==> src/rtl/sort_pipe_sched.sv <==
// Scheduler and controller for the 4-input, 3-stage pipelined bubble sorter:
// round-robin A/B intake, whole-pipe stall, occupancy/tag tracking and output deskew.
module sort_pipe_sched #(
    parameter int width = 8
) (
    input  logic             clk,
    input  logic             rst,
    input  logic             a_valid,
    output logic             a_ready,
    input  logic [width-1:0] a_in1,
    input  logic [width-1:0] a_in2,
    input  logic [width-1:0] a_in3,
    input  logic [width-1:0] a_in4,
    input  logic             b_valid,
    output logic             b_ready,
    input  logic [width-1:0] b_in1,
    input  logic [width-1:0] b_in2,
    input  logic [width-1:0] b_in3,
    input  logic [width-1:0] b_in4,
    output logic             sort_en,
    output logic [width-1:0] sort_in1,
    output logic [width-1:0] sort_in2,
    output logic [width-1:0] sort_in3,
    output logic [width-1:0] sort_in4,
    input  logic [width-1:0] sort_out1,
    input  logic [width-1:0] sort_out2,
    input  logic [width-1:0] sort_out3,
    input  logic [width-1:0] sort_out4,
    output logic             res_valid,
    input  logic             res_ready,
    output logic             res_tag,
    output logic [width-1:0] res1,
    output logic [width-1:0] res2,
    output logic [width-1:0] res3,
    output logic [width-1:0] res4,
    output logic             busy
);

    logic             r_vld_p0, r_vld_p1, r_vld_p2;
    logic             r_tag_p0, r_tag_p1, r_tag_p2;
    logic             r_last_b;
    logic [width-1:0] r_d3_p2;
    logic [width-1:0] r_d4_p1, r_d4_p2;

    logic w_en;
    logic w_grant_a;
    logic w_grant_b;
    logic w_accept;

    // Reset forces the enable high so a sorter sharing rst flushes with us.
    assign w_en      = rst | ~(r_vld_p2 & ~res_ready);
    assign w_grant_a = a_valid & (~b_valid | r_last_b);
    assign w_grant_b = b_valid & (~a_valid | ~r_last_b);
    assign w_accept  = w_en & ~rst & (a_valid | b_valid);

    assign a_ready = w_accept & w_grant_a;
    assign b_ready = w_accept & w_grant_b;
    assign sort_en = w_en;

    always_comb begin
        sort_in1 = '0;
        sort_in2 = '0;
        sort_in3 = '0;
        sort_in4 = '0;
        if (a_ready) begin
            sort_in1 = a_in1;
            sort_in2 = a_in2;
            sort_in3 = a_in3;
            sort_in4 = a_in4;
        end else if (b_ready) begin
            sort_in1 = b_in1;
            sort_in2 = b_in2;
            sort_in3 = b_in3;
            sort_in4 = b_in4;
        end
    end

    always_ff @(posedge clk) begin
        if (rst) begin
            r_vld_p0 <= 1'b0;
            r_vld_p1 <= 1'b0;
            r_vld_p2 <= 1'b0;
            r_tag_p0 <= 1'b0;
            r_tag_p1 <= 1'b0;
            r_tag_p2 <= 1'b0;
            r_last_b <= 1'b1;
            r_d3_p2  <= '0;
            r_d4_p1  <= '0;
            r_d4_p2  <= '0;
        end else if (w_en) begin
            // p0: sorter stage 1 holds the item; its max is already on sort_out4
            r_vld_p0 <= w_accept;
            r_tag_p0 <= b_ready;
            // p1: max delayed once, 3rd element now on sort_out3
            r_vld_p1 <= r_vld_p0;
            r_tag_p1 <= r_tag_p0;
            r_d4_p1  <= sort_out4;
            // p2: max and 3rd aligned with min/2nd coming off the last stage
            r_vld_p2 <= r_vld_p1;
            r_tag_p2 <= r_tag_p1;
            r_d4_p2  <= r_d4_p1;
            r_d3_p2  <= sort_out3;
            if (w_accept) begin
                r_last_b <= w_grant_b;
            end
        end
    end

    assign res_valid = r_vld_p2 & ~rst;
    assign res_tag   = r_tag_p2 & ~rst;
    assign res1      = sort_out1;
    assign res2      = sort_out2;
    assign res3      = rst ? '0 : r_d3_p2;
    assign res4      = rst ? '0 : r_d4_p2;
    assign busy      = (r_vld_p0 | r_vld_p1 | r_vld_p2) & ~rst;

endmodule

==> config.mk <==
export PLATFORM = asap7
export DESIGN_NAME = sort_pipe_sched
export DESIGN_NICKNAME = d
export VERILOG_FILES = /design/src/rtl/sort_pipe_sched.sv
export SDC_FILE = /design/constraint.sdc
export NUM_CORES = 1
export LEC_CHECK = 0
export BUFFER_PORTS_ARGS = -buffer_cell BUFx2_ASAP7_75t_R
export CAP_MARGIN = 30
export CORE_ASPECT_RATIO = 1.2
export CORE_MARGIN = 2
export CORE_UTILIZATION = 36
export CORNER = TC
export DETAILED_ROUTE_END_ITERATION = 8
export PLACE_DENSITY = 0.77
export SLEW_MARGIN = 10
export SYNTH_ARGS = -nofsm -noshare
export SYNTH_HDL_FRONTEND = slang
export SYNTH_SLANG_ARGS = --single-unit
export TNS_END_PERCENT = 1
==> constraint.sdc <==
# times in ps, capacitances in fF
create_clock -name clk -period 200 [get_ports clk]
set_input_delay 10 -clock clk [delete_from_list [all_inputs] [get_ports clk]]
set_output_delay 10 -clock clk [all_outputs]
set_load 3 [all_outputs]
-- Word level (Yosys, flattened, before mapping)
Index checks and enable logic that the tools add are counted.
- input bits: 101
- word-level logic and storage cells: 43
- output and inout port bits: 70
- bits in registers: 31
- bitwise logic cells: 22
- multiplexer cells: 10
- reduce and logical (&&, ||, !) cells: 1
- operators with widths (cell ; number):
    2-to-1 mux 8 bit ; 10
    bitwise AND 1 bit ; 10
    NOT 1 bit ; 6
    OR 1 bit ; 6
    AND reduction 2 bit ; 1

-- Depth between registers and ports, before layout
Gate-level depths: netlist of run 1.
- depth after elaboration: 9
- gate-level depth with buffers: 6
- gate-level depth less buffers: 4

-- Worst setup path before layout of run 1
Ideal clock, no wire load.
- path type: reg-to-output
- start point: register r_vld_p2
- end point: output sort_in1[0]
- data arrival time: 217.3 ps
- data required time: 190.0 ps
- buffers on the path: 1
- setup slack: -27.3 ps
- cell stages (with the launch flop): 5
- path through: DFFHQNx1 > OR2x6 > AND4x2 > BUFx6f > AO32x2
- elaborated cells on any way between the ends: 9
- classes of those cells: 2 x mux; 7 x bitwise
- RTL lines (element ; line ; source):
    start: declaration ; 39 ; logic r_vld_p0, r_vld_p1, r_vld_p2;
    start signal: assignment ; 99 ; r_vld_p2 <= r_vld_p1;
    bitwise AND 1 bit ; 51 ; assign w_en = rst | ~(r_vld_p2 & ~res_ready);
    NOT 1 bit ; 51 ;
    OR 1 bit ; 51 ;
    bitwise AND 1 bit (2 in series) ; 54 ; assign w_accept = w_en & ~rst & (a_valid | b_valid);
    bitwise AND 1 bit ; 56 ; assign a_ready = w_accept & w_grant_a;
    via a_ready ; 9 ; output logic a_ready,
    2-to-1 mux 8 bit ; 65 ; if (a_ready) begin
    end: declaration ; 21 ; output logic [width-1:0] sort_in1,
The timed path passes the listed nets, and every way through them passes these cells.

-- Final worst setup path of run 1
- start point: register r_vld_p2
- end point: output sort_in2[4]
- word-level cells in the longest chain between the ends: 8
- elaborated cells on any way between the ends: 9
- classes of those cells: 2 x mux; 7 x bitwise
- RTL lines (element ; line ; source):
    bitwise AND 1 bit * ; 51 ;
    NOT 1 bit * ; 51 ;
    OR 1 bit * ; 51 ;
    bitwise AND 1 bit * (2 in series) ; 54 ;
    bitwise AND 1 bit ; 57 ; assign b_ready = w_accept & w_grant_b;
    2-to-1 mux 8 bit ; 70 ; end else if (b_ready) begin
    2-to-1 mux 8 bit * ; 65 ;
    end: declaration ; 22 ; output logic [width-1:0] sort_in2,
Mark *: on every way between the ends. The rest lies on a longest branch, timed or not.

==> results_dict.tcl, run 1 <==
set metrics [dict create \
    critPathRequiredTime_ps 190 \
    finalMaxSlewViolations 0 \
    fp.coreArea_um2 67.4 \
    first_pass_iters 4 \
    num_rows 33 \
    clk_root_buffer_cell "BUFx2" \
    synthDominantAreaCellType "DFFHQNx1" \
    initial_drc_count 52 \
    period_needed_ps 266 \
    fmax_mhz 3760 \
    worst_slew_margin_rel_pct 67.6 \
    sequential_power_share_pct 43.0 \
    dieWidth_um 11.6 \
    end_kind "output pin" \
    post-place-cells 386 \
    layout_worst_path_cycle_share_pct 133 \
    worst_slack_ps -65.7 \
    buffer_ports.inserted 138 \
    grt_max_degree 35 \
    combPwrFrac_pct 33.7 \
    grt_pass1_vias 2582 \
    skew_ps 3.39 \
    cts_inserted_buffers 5 \
    areal_power_density_over_the_cells_nw_per_um2 11700 \
    detail_route.wirelength_um 886 \
    antenna_left 0 \
    totalNegativeSetupSlack_ps -2199 \
    grt_first_pass_wirelength_um 1320 \
    cts_max_level 2 \
    dieHeight_um 13.2 \
    max_cap_viol_count 0 \
    syn-num-nets 302 \
    place_congestion 0.591 \
    timing_worst_slew_pin_value_ps 104 \
    switching_share_of_power_pct 29.4 \
    grt.m4_usage_pct 6.65 \
    startpoint_type_of_the_worst_setup_path "register" \
    area_growth_pct 56.6 \
    ios 171 \
    routedWlPerCell_um 2.15 \
    grt-ovfl-total 0 \
    power.net_switching_uw 136 \
    ir_worst_vdd_mv 2.81 \
    detail_route.drc_violations 0 \
    groute.usage.overall_pct 6.67 \
    layout.core_utilization_pct 58.4 \
    synthesis.area_um2 25.1 \
    use_m2_pct 10.6 \
    ys.warnings.count 1 \
    failed_checks "negative setup slack" \
    ys.flop_type "DFFHQNx1" \
    route.detailed.vias_per_inst 6.32 \
    synth_top_area_share_pct 36.0 \
    global_route.usage.m3_pct 11.3 \
    leading_cell_type_in_the_layout_fill_and_taps_excluded "BUFx2" \
    min-delay-path-class "in -> reg" \
    postSynth.asyncResetShare_pct 0 \
    worst-path-max-fanout 10 \
    clock_path_buffers 2 \
    postSynthAreaPerCell_um2 0.125 \
    die_area_um2 153 \
    hpwlAfterDp_um 714 \
    status "complete, but fails checks" \
    grt_setup_unrepaired "true" \
    internal-power_uw 326 \
    final-hold-violation-count 0 \
    timing.setup.critical_path_class "reg -> out" \
    layout-drive-gt1-share_pct 57.6 \
    clk-insertion-delay-late_ps 49 \
    post_layout_nonfiller_instances 413 \
    diodes 0 \
    dr_total_vias 2612 \
    cts_tree "built" \
    leakage_uw 0.0377 \
    path_clk_slew_ps 28 \
    mostFrequentLayoutCells "BUFx2 (128), NOR2x1 (36), BUFx3 (33)" \
    top_post_synthesis_cells_by_area "DFFHQNx1 (36%), NOR2x1 (13%), AO32x1 (11%), AO21x1 (9.1%), BUFx2 (7.8%)" \
    layout.nets 447 \
    grt_busiest_layer "M3" \
    pre_cts_slack_ps -23.4 \
    worst_ep_arrival_time_ps 256 \
    setup_viol 49 \
    tritoncts_num_sinks 31 \
    ys_seq_area_share_pct 36.0 \
    start_util_pct 37.3 \
    clock_power_share_pct 23.4 \
    yosys.cell_types.count 23 \
    synth-seq-cells 31 \
    gate_count_after_technology_mapping 201 \
]
## cell usage after synthesis (2+ instances only)
master and instances:
AO32x2 9, AO21x1 26, OR3x1 5, DFFHQNx1 31
OAI21x1 4, BUFx6f 3, AND3x1 17, BUFx2 27
BUFx3 4, AO32x1 23, NOR2x1 36, INVx1 4
AND2x2 2
## layout make-up
| cell class | instances | area (um2) |
|---|---|---|
| multi-input combinational | 129 | 13.0 |
| tap | 66 | 1.92 |
| clock buffer | 8 | 0.671 |
| sequential | 31 | 9.05 |
| timing repair buffer | 173 | 14.3 |
| inverter | 6 | 0.335 |
| fill | 338 | 28.0 |
## sequential cells by signal (all words and copies together), names as in the netlist
name,flops
r_d4_p2,8
r_d4_p1,8
r_tag_p1,1
r_vld_p2,1
r_last_b,1
r_vld_p0,1
r_tag_p2,1
r_vld_p1,1
r_d3_p2,8
r_tag_p0,1
## repair_timing
item                                   4_1_cts  5_1_grt
hold buffers                                17        0
setup endpoints to repair                   48       55
resized for setup                           34       18
setup buffers                                1        0
endpoints found under the hold margin       17        0
pin swaps                                   12       12
cloned                                       0        1
## metrics by stage
| step | total power, uW | hold WS, ps | instance area (um2) |
|---|---|---|---|
| after floorplan | 295 | 28.5 | 25.1 |
| after global placement | 340 | 20.1 | 35.9 |
| after detailed placement | 341 | 20.1 | 35.9 |
| after CTS | 460 | 0.833 | 38.9 |
| after global routing | 476 | 1.11 | 39.4 |
| final | 462 | 2.40 | 39.4 |
## path summary, 6_finish.rpt
path | from | endpoint | slack, ps | depth (start not counted)
hold reg to reg | r_tag_p1 | r_tag_p1 | 50 | 1
hold / removal | b_valid | r_last_b | 2 | 3
setup / recovery | r_vld_p2 | sort_in2[4] | -66 | 5
setup reg to reg | r_vld_p2 | r_d3_p2[3] | -4 | 6
## cell families (layout without fill, tap and decap cells)
group	count (synthesis)	in the layout	synth area share, %
AO/OA/AOI/OAI	65	65	27.7
buffers and inverters	41	187	12.8
flip-flops	31	31	36.0
AND/OR/NAND/NOR	64	64	23.6
## per-layer routing
metal	vias up	routed length, um	part of all wire [%]
M1	1007	-	-
M2	1257	259	29
M3	227	352	40
M4	105	174	20
M5	16	98	11
M6	0	2	0.23
M7	-	0	0
## worst max-delay path, stage by stage, from the launching register on
cell      delay (ps)
DFFHQNx2          63
OR2x6             26
AND4x2            41
BUFx4f            27
AO32x1            26
BUFx3             22
## power by group through the flow
| stage | Combinational (uW) | Clock (uW) | Sequential, uW |
|---|---|---|---|
| after floorplan | 88.6 | 0 | 206 |
| final | 155 | 108 | 199 |
| after global routing | 162 | 114 | 199 |
| after global placement | 134 | 0 | 206 |
| after CTS | 152 | 110 | 199 |
| after detailed placement | 135 | 0 | 206 |
(Power assumes the default switching activity.)
==> run 2, diff against run 1 <==
CAP_MARGIN = default   (was 30)
CORE_MARGIN = 1   (was 2)
CORE_UTILIZATION = 43   (was 36)
PLACE_DENSITY = 0.86   (was 0.77)
clock period = 320 ps   (was 200 ps; I/O delays follow)
==> run 2 against run 1 <==
Effect of this change: the run now ends clean; combinational power fell by 47%; critical path depth shrank 1; worst setup slack gained 75 ps; critical path type unchanged; largest cell class is now multi-input combinational cells.
==> results_dict.tcl, run 2 (same netlist as run 1, synthesis figures left out) <==
set metrics [dict create \
    start_util_pct 44.9 \
    period_needed_ps 310 \
    end_kind "output pin" \
    die_area_um2 93.1 \
    groute.usage.overall_pct 9.30 \
    critPathRequiredTime_ps 304 \
    mostFrequentLayoutCells "BUFx2 (159), NOR2x1 (36), DFFHQNx1 (31)" \
    cts_hold_buf 16 \
    min-delay-path-class "in -> reg" \
    cts_tree "built" \
    worst-path-max-fanout 33 \
    timing_worst_slew_pin_value_ps 105 \
    areal_power_density_over_the_cells_nw_per_um2 8260 \
    path_clk_slew_ps 29 \
    clk-insertion-delay-late_ps 51 \
    worst_ep_arrival_time_ps 294 \
    leakage_uw 0.0317 \
    dieHeight_um 10.4 \
    dr_total_vias 2513 \
    timing.setup.critical_path_class "reg -> out" \
    area_growth_pct 45.2 \
    cts_inserted_buffers 5 \
    detail_route.drc_violations 0 \
    dieWidth_um 8.98 \
    ios 171 \
    total_power_uw 301 \
    grt_max_degree 38 \
    postCtsResizedCells 0 \
    cts.repair_timing.setup_buffer_count 0 \
    startpoint_type_of_the_worst_setup_path "register" \
    grt_setup_unrepaired "false" \
    tritoncts_num_sinks 31 \
    detail_route.wirelength_um 722 \
    route.detailed.vias_per_inst 6.43 \
    max_cap_viol_count 0 \
    post_layout_nonfiller_instances 391 \
    buffer_ports.inserted 138 \
    initial_drc_count 108 \
    layout.nets 431 \
    first_pass_iters 4 \
    num_rows 30 \
    place_congestion 0.606 \
    leading_cell_type_in_the_layout_fill_and_taps_excluded "BUFx2" \
    cts_max_level 2 \
    setup_viol 0 \
    worst_slew_margin_rel_pct 67.2 \
    layout.filler_cells 314 \
    skew_ps 4.37 \
    status "finished, final reports clean" \
    clk_root_buffer_cell "BUFx2" \
    grt_first_pass_wirelength_um 1120 \
    fp.coreArea_um2 56.0 \
    grt_pass1_vias 2488 \
    layout.core_utilization_pct 65.1 \
    final-hold-violation-count 0 \
    grt-ovfl-total 0 \
    finalMaxSlewViolations 0 \
    post-place-cells 367 \
    diodes 0 \
    hold_slack_ps 9.06 \
    antenna_left 0 \
    totalNegativeSetupSlack_ps 0 \
    routedWlPerCell_um 1.85 \
    layout_worst_path_cycle_share_pct 97.0 \
    fmax_mhz 3220 \
    ir_worst_vdd_mv 1.87 \
    hpwlAfterDp_um 549 \
    clock_path_buffers 2 \
    layout-drive-gt1-share_pct 55.3 \
    reg.largest.list "r_d3_p2 (8), r_d4_p1 (8), r_d4_p2 (8)" \
]
[run 2: cell types whose count changed in the layout (fill, tap and decap cells not counted), sizes merged]
cell and delta:
BUF -16
[run 2: power by group]
group          leakage, uW  switching, uW  internal, uW  total, uW
Clock              0.00126           39.3          54.9       94.2
Sequential         0.00700           4.18           120        124
Combinational       0.0234           40.5          42.3       82.9
Total               0.0317           84.0           217        301
[run 2: through the flow]
stage | area, um2 | setup WS [ps]
after floorplan | 25.1 | 86.7
after CTS | 36.5 | 12.1
after global placement | 34.3 | 52.6
final | 36.5 | 9.53
after detailed placement | 34.3 | 48.4
after global routing | 36.5 | 0.927
[run 2: worst paths after layout]
| check | from | endpoint | slack, ps | depth (start not counted) |
|---|---|---|---|---|
| setup / recovery | r_last_b | sort_in1[5] | 10 | 4 |
| hold / removal | b_valid | r_last_b | 9 | 3 |
| setup reg to reg | r_vld_p2 | r_d4_p1[6] | 91 | 5 |
| hold reg to reg | r_tag_p1 | r_tag_p1 | 51 | 1 |
[run 2: per-layer routing]
layer	vias up	part of all wire (%)	wire length, um	global-route usage (%)
M2	1194	30	217	17.6
M3	236	42	301	15.3
M4	97	16	119	6.94
M1	974	-	-	-
M6	0	0.14	1	0.434
M7	-	0	0	0
M5	12	11	83	6.69
[run 2: cell type report]
type                            count  area, um2  share of cell area, %
Clock buffer                        8      0.977                   2.68
Inverter                            6      0.335                  0.920
Multi-Input combinational cell    129       12.9                   35.3
Sequential cell                    31       9.04                   24.8
Tap cell                           60       1.75                   4.80
Timing Repair Buffer              157       11.5                   31.5
[run 2: critical path, cell delays in order (launching register included)]
cell,delay [ps]
DFFHQNx1,67
NAND2x1,21
AND4x2,77
AO32x2,50
BUFx2,25
==> run 3, diff against run 2 <==
RECOVER_POWER = 25   (was default)
SLEW_MARGIN = default   (was 10)
TNS_END_PERCENT = default   (was 1)
==> run 3 against run 2 <==
Effect of this change: hold slack is essentially flat; die area unchanged; via count is 0.20% lower; routed wire length fell by 0.14%; critical path depth unchanged; utilization is essentially flat; worst setup slack gained 0.15 ps; sequential power is essentially flat; critical endpoint unchanged; non-clock buffer count unchanged; flip-flop and latch count stayed put; register-to-register slack got worse by 6 ps; clock skew is essentially flat.
==> results_dict.tcl, run 3 (same netlist as run 1, synthesis figures left out) <==
set metrics [dict create \
    layout.nets 431 \
    setup_viol 0 \
    leakage_uw 0.0316 \
    layout_worst_path_cycle_share_pct 97.0 \
    postCtsResizedCells 0 \
    leading_cell_type_in_the_layout_fill_and_taps_excluded "BUFx2" \
    skew_ps 4.37 \
    grt_max_degree 38 \
    groute.usage.overall_pct 9.30 \
    status "finished, final reports clean" \
    clock_power_share_pct 31.3 \
    num_rows 30 \
    routed-wl-m4_um 120 \
    reg.largest.list "r_d3_p2 (8), r_d4_p1 (8), r_d4_p2 (8)" \
    detail_route.wirelength_um 721 \
    grt_pass1_vias 2488 \
    timing.setup.critical_path_class "reg -> out" \
    max_cap_viol_count 0 \
    period_needed_ps 310 \
    wl_m3_um 299 \
    area_growth_pct 45.1 \
    drt-m2-wl_um 216 \
    cts_max_level 2 \
    diodes 0 \
    internal-power_uw 217 \
    tritoncts_num_sinks 31 \
    ir_worst_vdd_mv 1.87 \
    use_m2_pct 17.6 \
    dieWidth_um 8.98 \
    grt_first_pass_wirelength_um 1120 \
    worst_slew_margin_rel_pct 67.3 \
    fmax_mhz 3220 \
    totalNegativeSetupSlack_ps 0 \
    min-delay-path-class "in -> reg" \
    mostFrequentLayoutCells "BUFx2 (160), NOR2x1 (36), DFFHQNx1 (31)" \
    finalMaxSlewViolations 0 \
    first_pass_iters 4 \
    routedWlPerCell_um 1.84 \
    start_util_pct 44.9 \
    grt_setup_unrepaired "false" \
    areal_power_density_over_the_cells_nw_per_um2 8260 \
    combPwrFrac_pct 27.5 \
    die_area_um2 93.1 \
    grt-ovfl-total 0 \
    switching_share_of_power_pct 27.9 \
    fp.coreArea_um2 56.0 \
    timing_worst_slew_pin_value_ps 105 \
    global_route.usage.m3_pct 15.3 \
    clk-insertion-delay-late_ps 51 \
    cts_inserted_buffers 5 \
    grt.m4_usage_pct 6.94 \
    layout-drive-gt1-share_pct 55.3 \
    cts_tree "built" \
    dieHeight_um 10.4 \
    worst_ep_arrival_time_ps 294 \
    place_congestion 0.606 \
    buffer_ports.inserted 138 \
    end_kind "output pin" \
    cts_hold_buf 16 \
    ios 171 \
    initial_drc_count 107 \
    route.detailed.vias_per_inst 6.41 \
    detail_route.drc_violations 0 \
    grt_busiest_layer "M2" \
    final-hold-violation-count 0 \
    worst-path-max-fanout 33 \
    startpoint_type_of_the_worst_setup_path "register" \
    cts.repair_timing.setup_buffer_count 0 \
    clock_path_buffers 2 \
    path_clk_slew_ps 29 \
    sequential_power_share_pct 41.2 \
    power.net_switching_uw 84.0 \
    antenna_left 0 \
    layout.filler_cells 314 \
    clk_root_buffer_cell "BUFx2" \
    dr_total_vias 2508 \
    hpwlAfterDp_um 549 \
    critPathRequiredTime_ps 304 \
    total_power_uw 301 \
]
[run 3: worst max-delay path, stage by stage, from the launching register on]
cell and delay [ps]:
DFFHQNx1 67, NAND2x1 20, AND4x2 77, AO32x2 50, BUFx2 25
[run 3: layer usage]
metal  part of all wire (%)  vias up
M7                        0        -
M5                       12       12
M4                       17       97
M3                       41      238
M2                       30     1187
M6                     0.14        0
M1                        -      974
[run 3: cell type report]
type	instances	area [um2]	area share, %
Timing Repair Buffer	157	11.5	31.5
Inverter	6	0.335	0.920
Multi-Input combinational cell	129	12.9	35.3
Tap cell	60	1.75	4.80
Clock buffer	8	0.977	2.68
Sequential cell	31	9.04	24.8
[run 3: path summary, 6_finish.rpt]
kind              startpoint           to  slack (ps)  depth (start not counted)
hold reg to reg     r_tag_p1     r_tag_p1          51                          1
setup reg to reg    r_vld_p2   r_d4_p1[6]          85                          5
hold / removal       b_valid     r_last_b           9                          3
setup / recovery    r_last_b  sort_in1[5]          10                          4
[run 3: per-stage QoR]
step / hold slack [ps] / instance area (um2) / utilization (%) / worst slack (ps) / instances
after floorplan: 34.5 / 25.1 / - / 86.7 / 201
after global placement: 32.1 / 34.3 / 61.3 / 52.6 / 367
after detailed placement: 32.1 / 34.3 / 61.3 / 48.4 / 367
after CTS: 7.43 / 36.5 / 65.1 / 12.1 / 391
after global routing: 5.82 / 36.5 / 65.1 / 1.59 / 391
final: 9.10 / 36.5 / 65.1 / 9.68 / 391
[run 3: power groups by stage]
stage | combinational, uW | clock [uW] | sequential [uW]
final | 82.8 | 94.2 | 124
after global routing | 86.1 | 98.1 | 125
after CTS | 82.7 | 95.1 | 124
after detailed placement | 79.2 | 0 | 129
after global placement | 78.5 | 0 | 129
after floorplan | 55.4 | 0 | 129
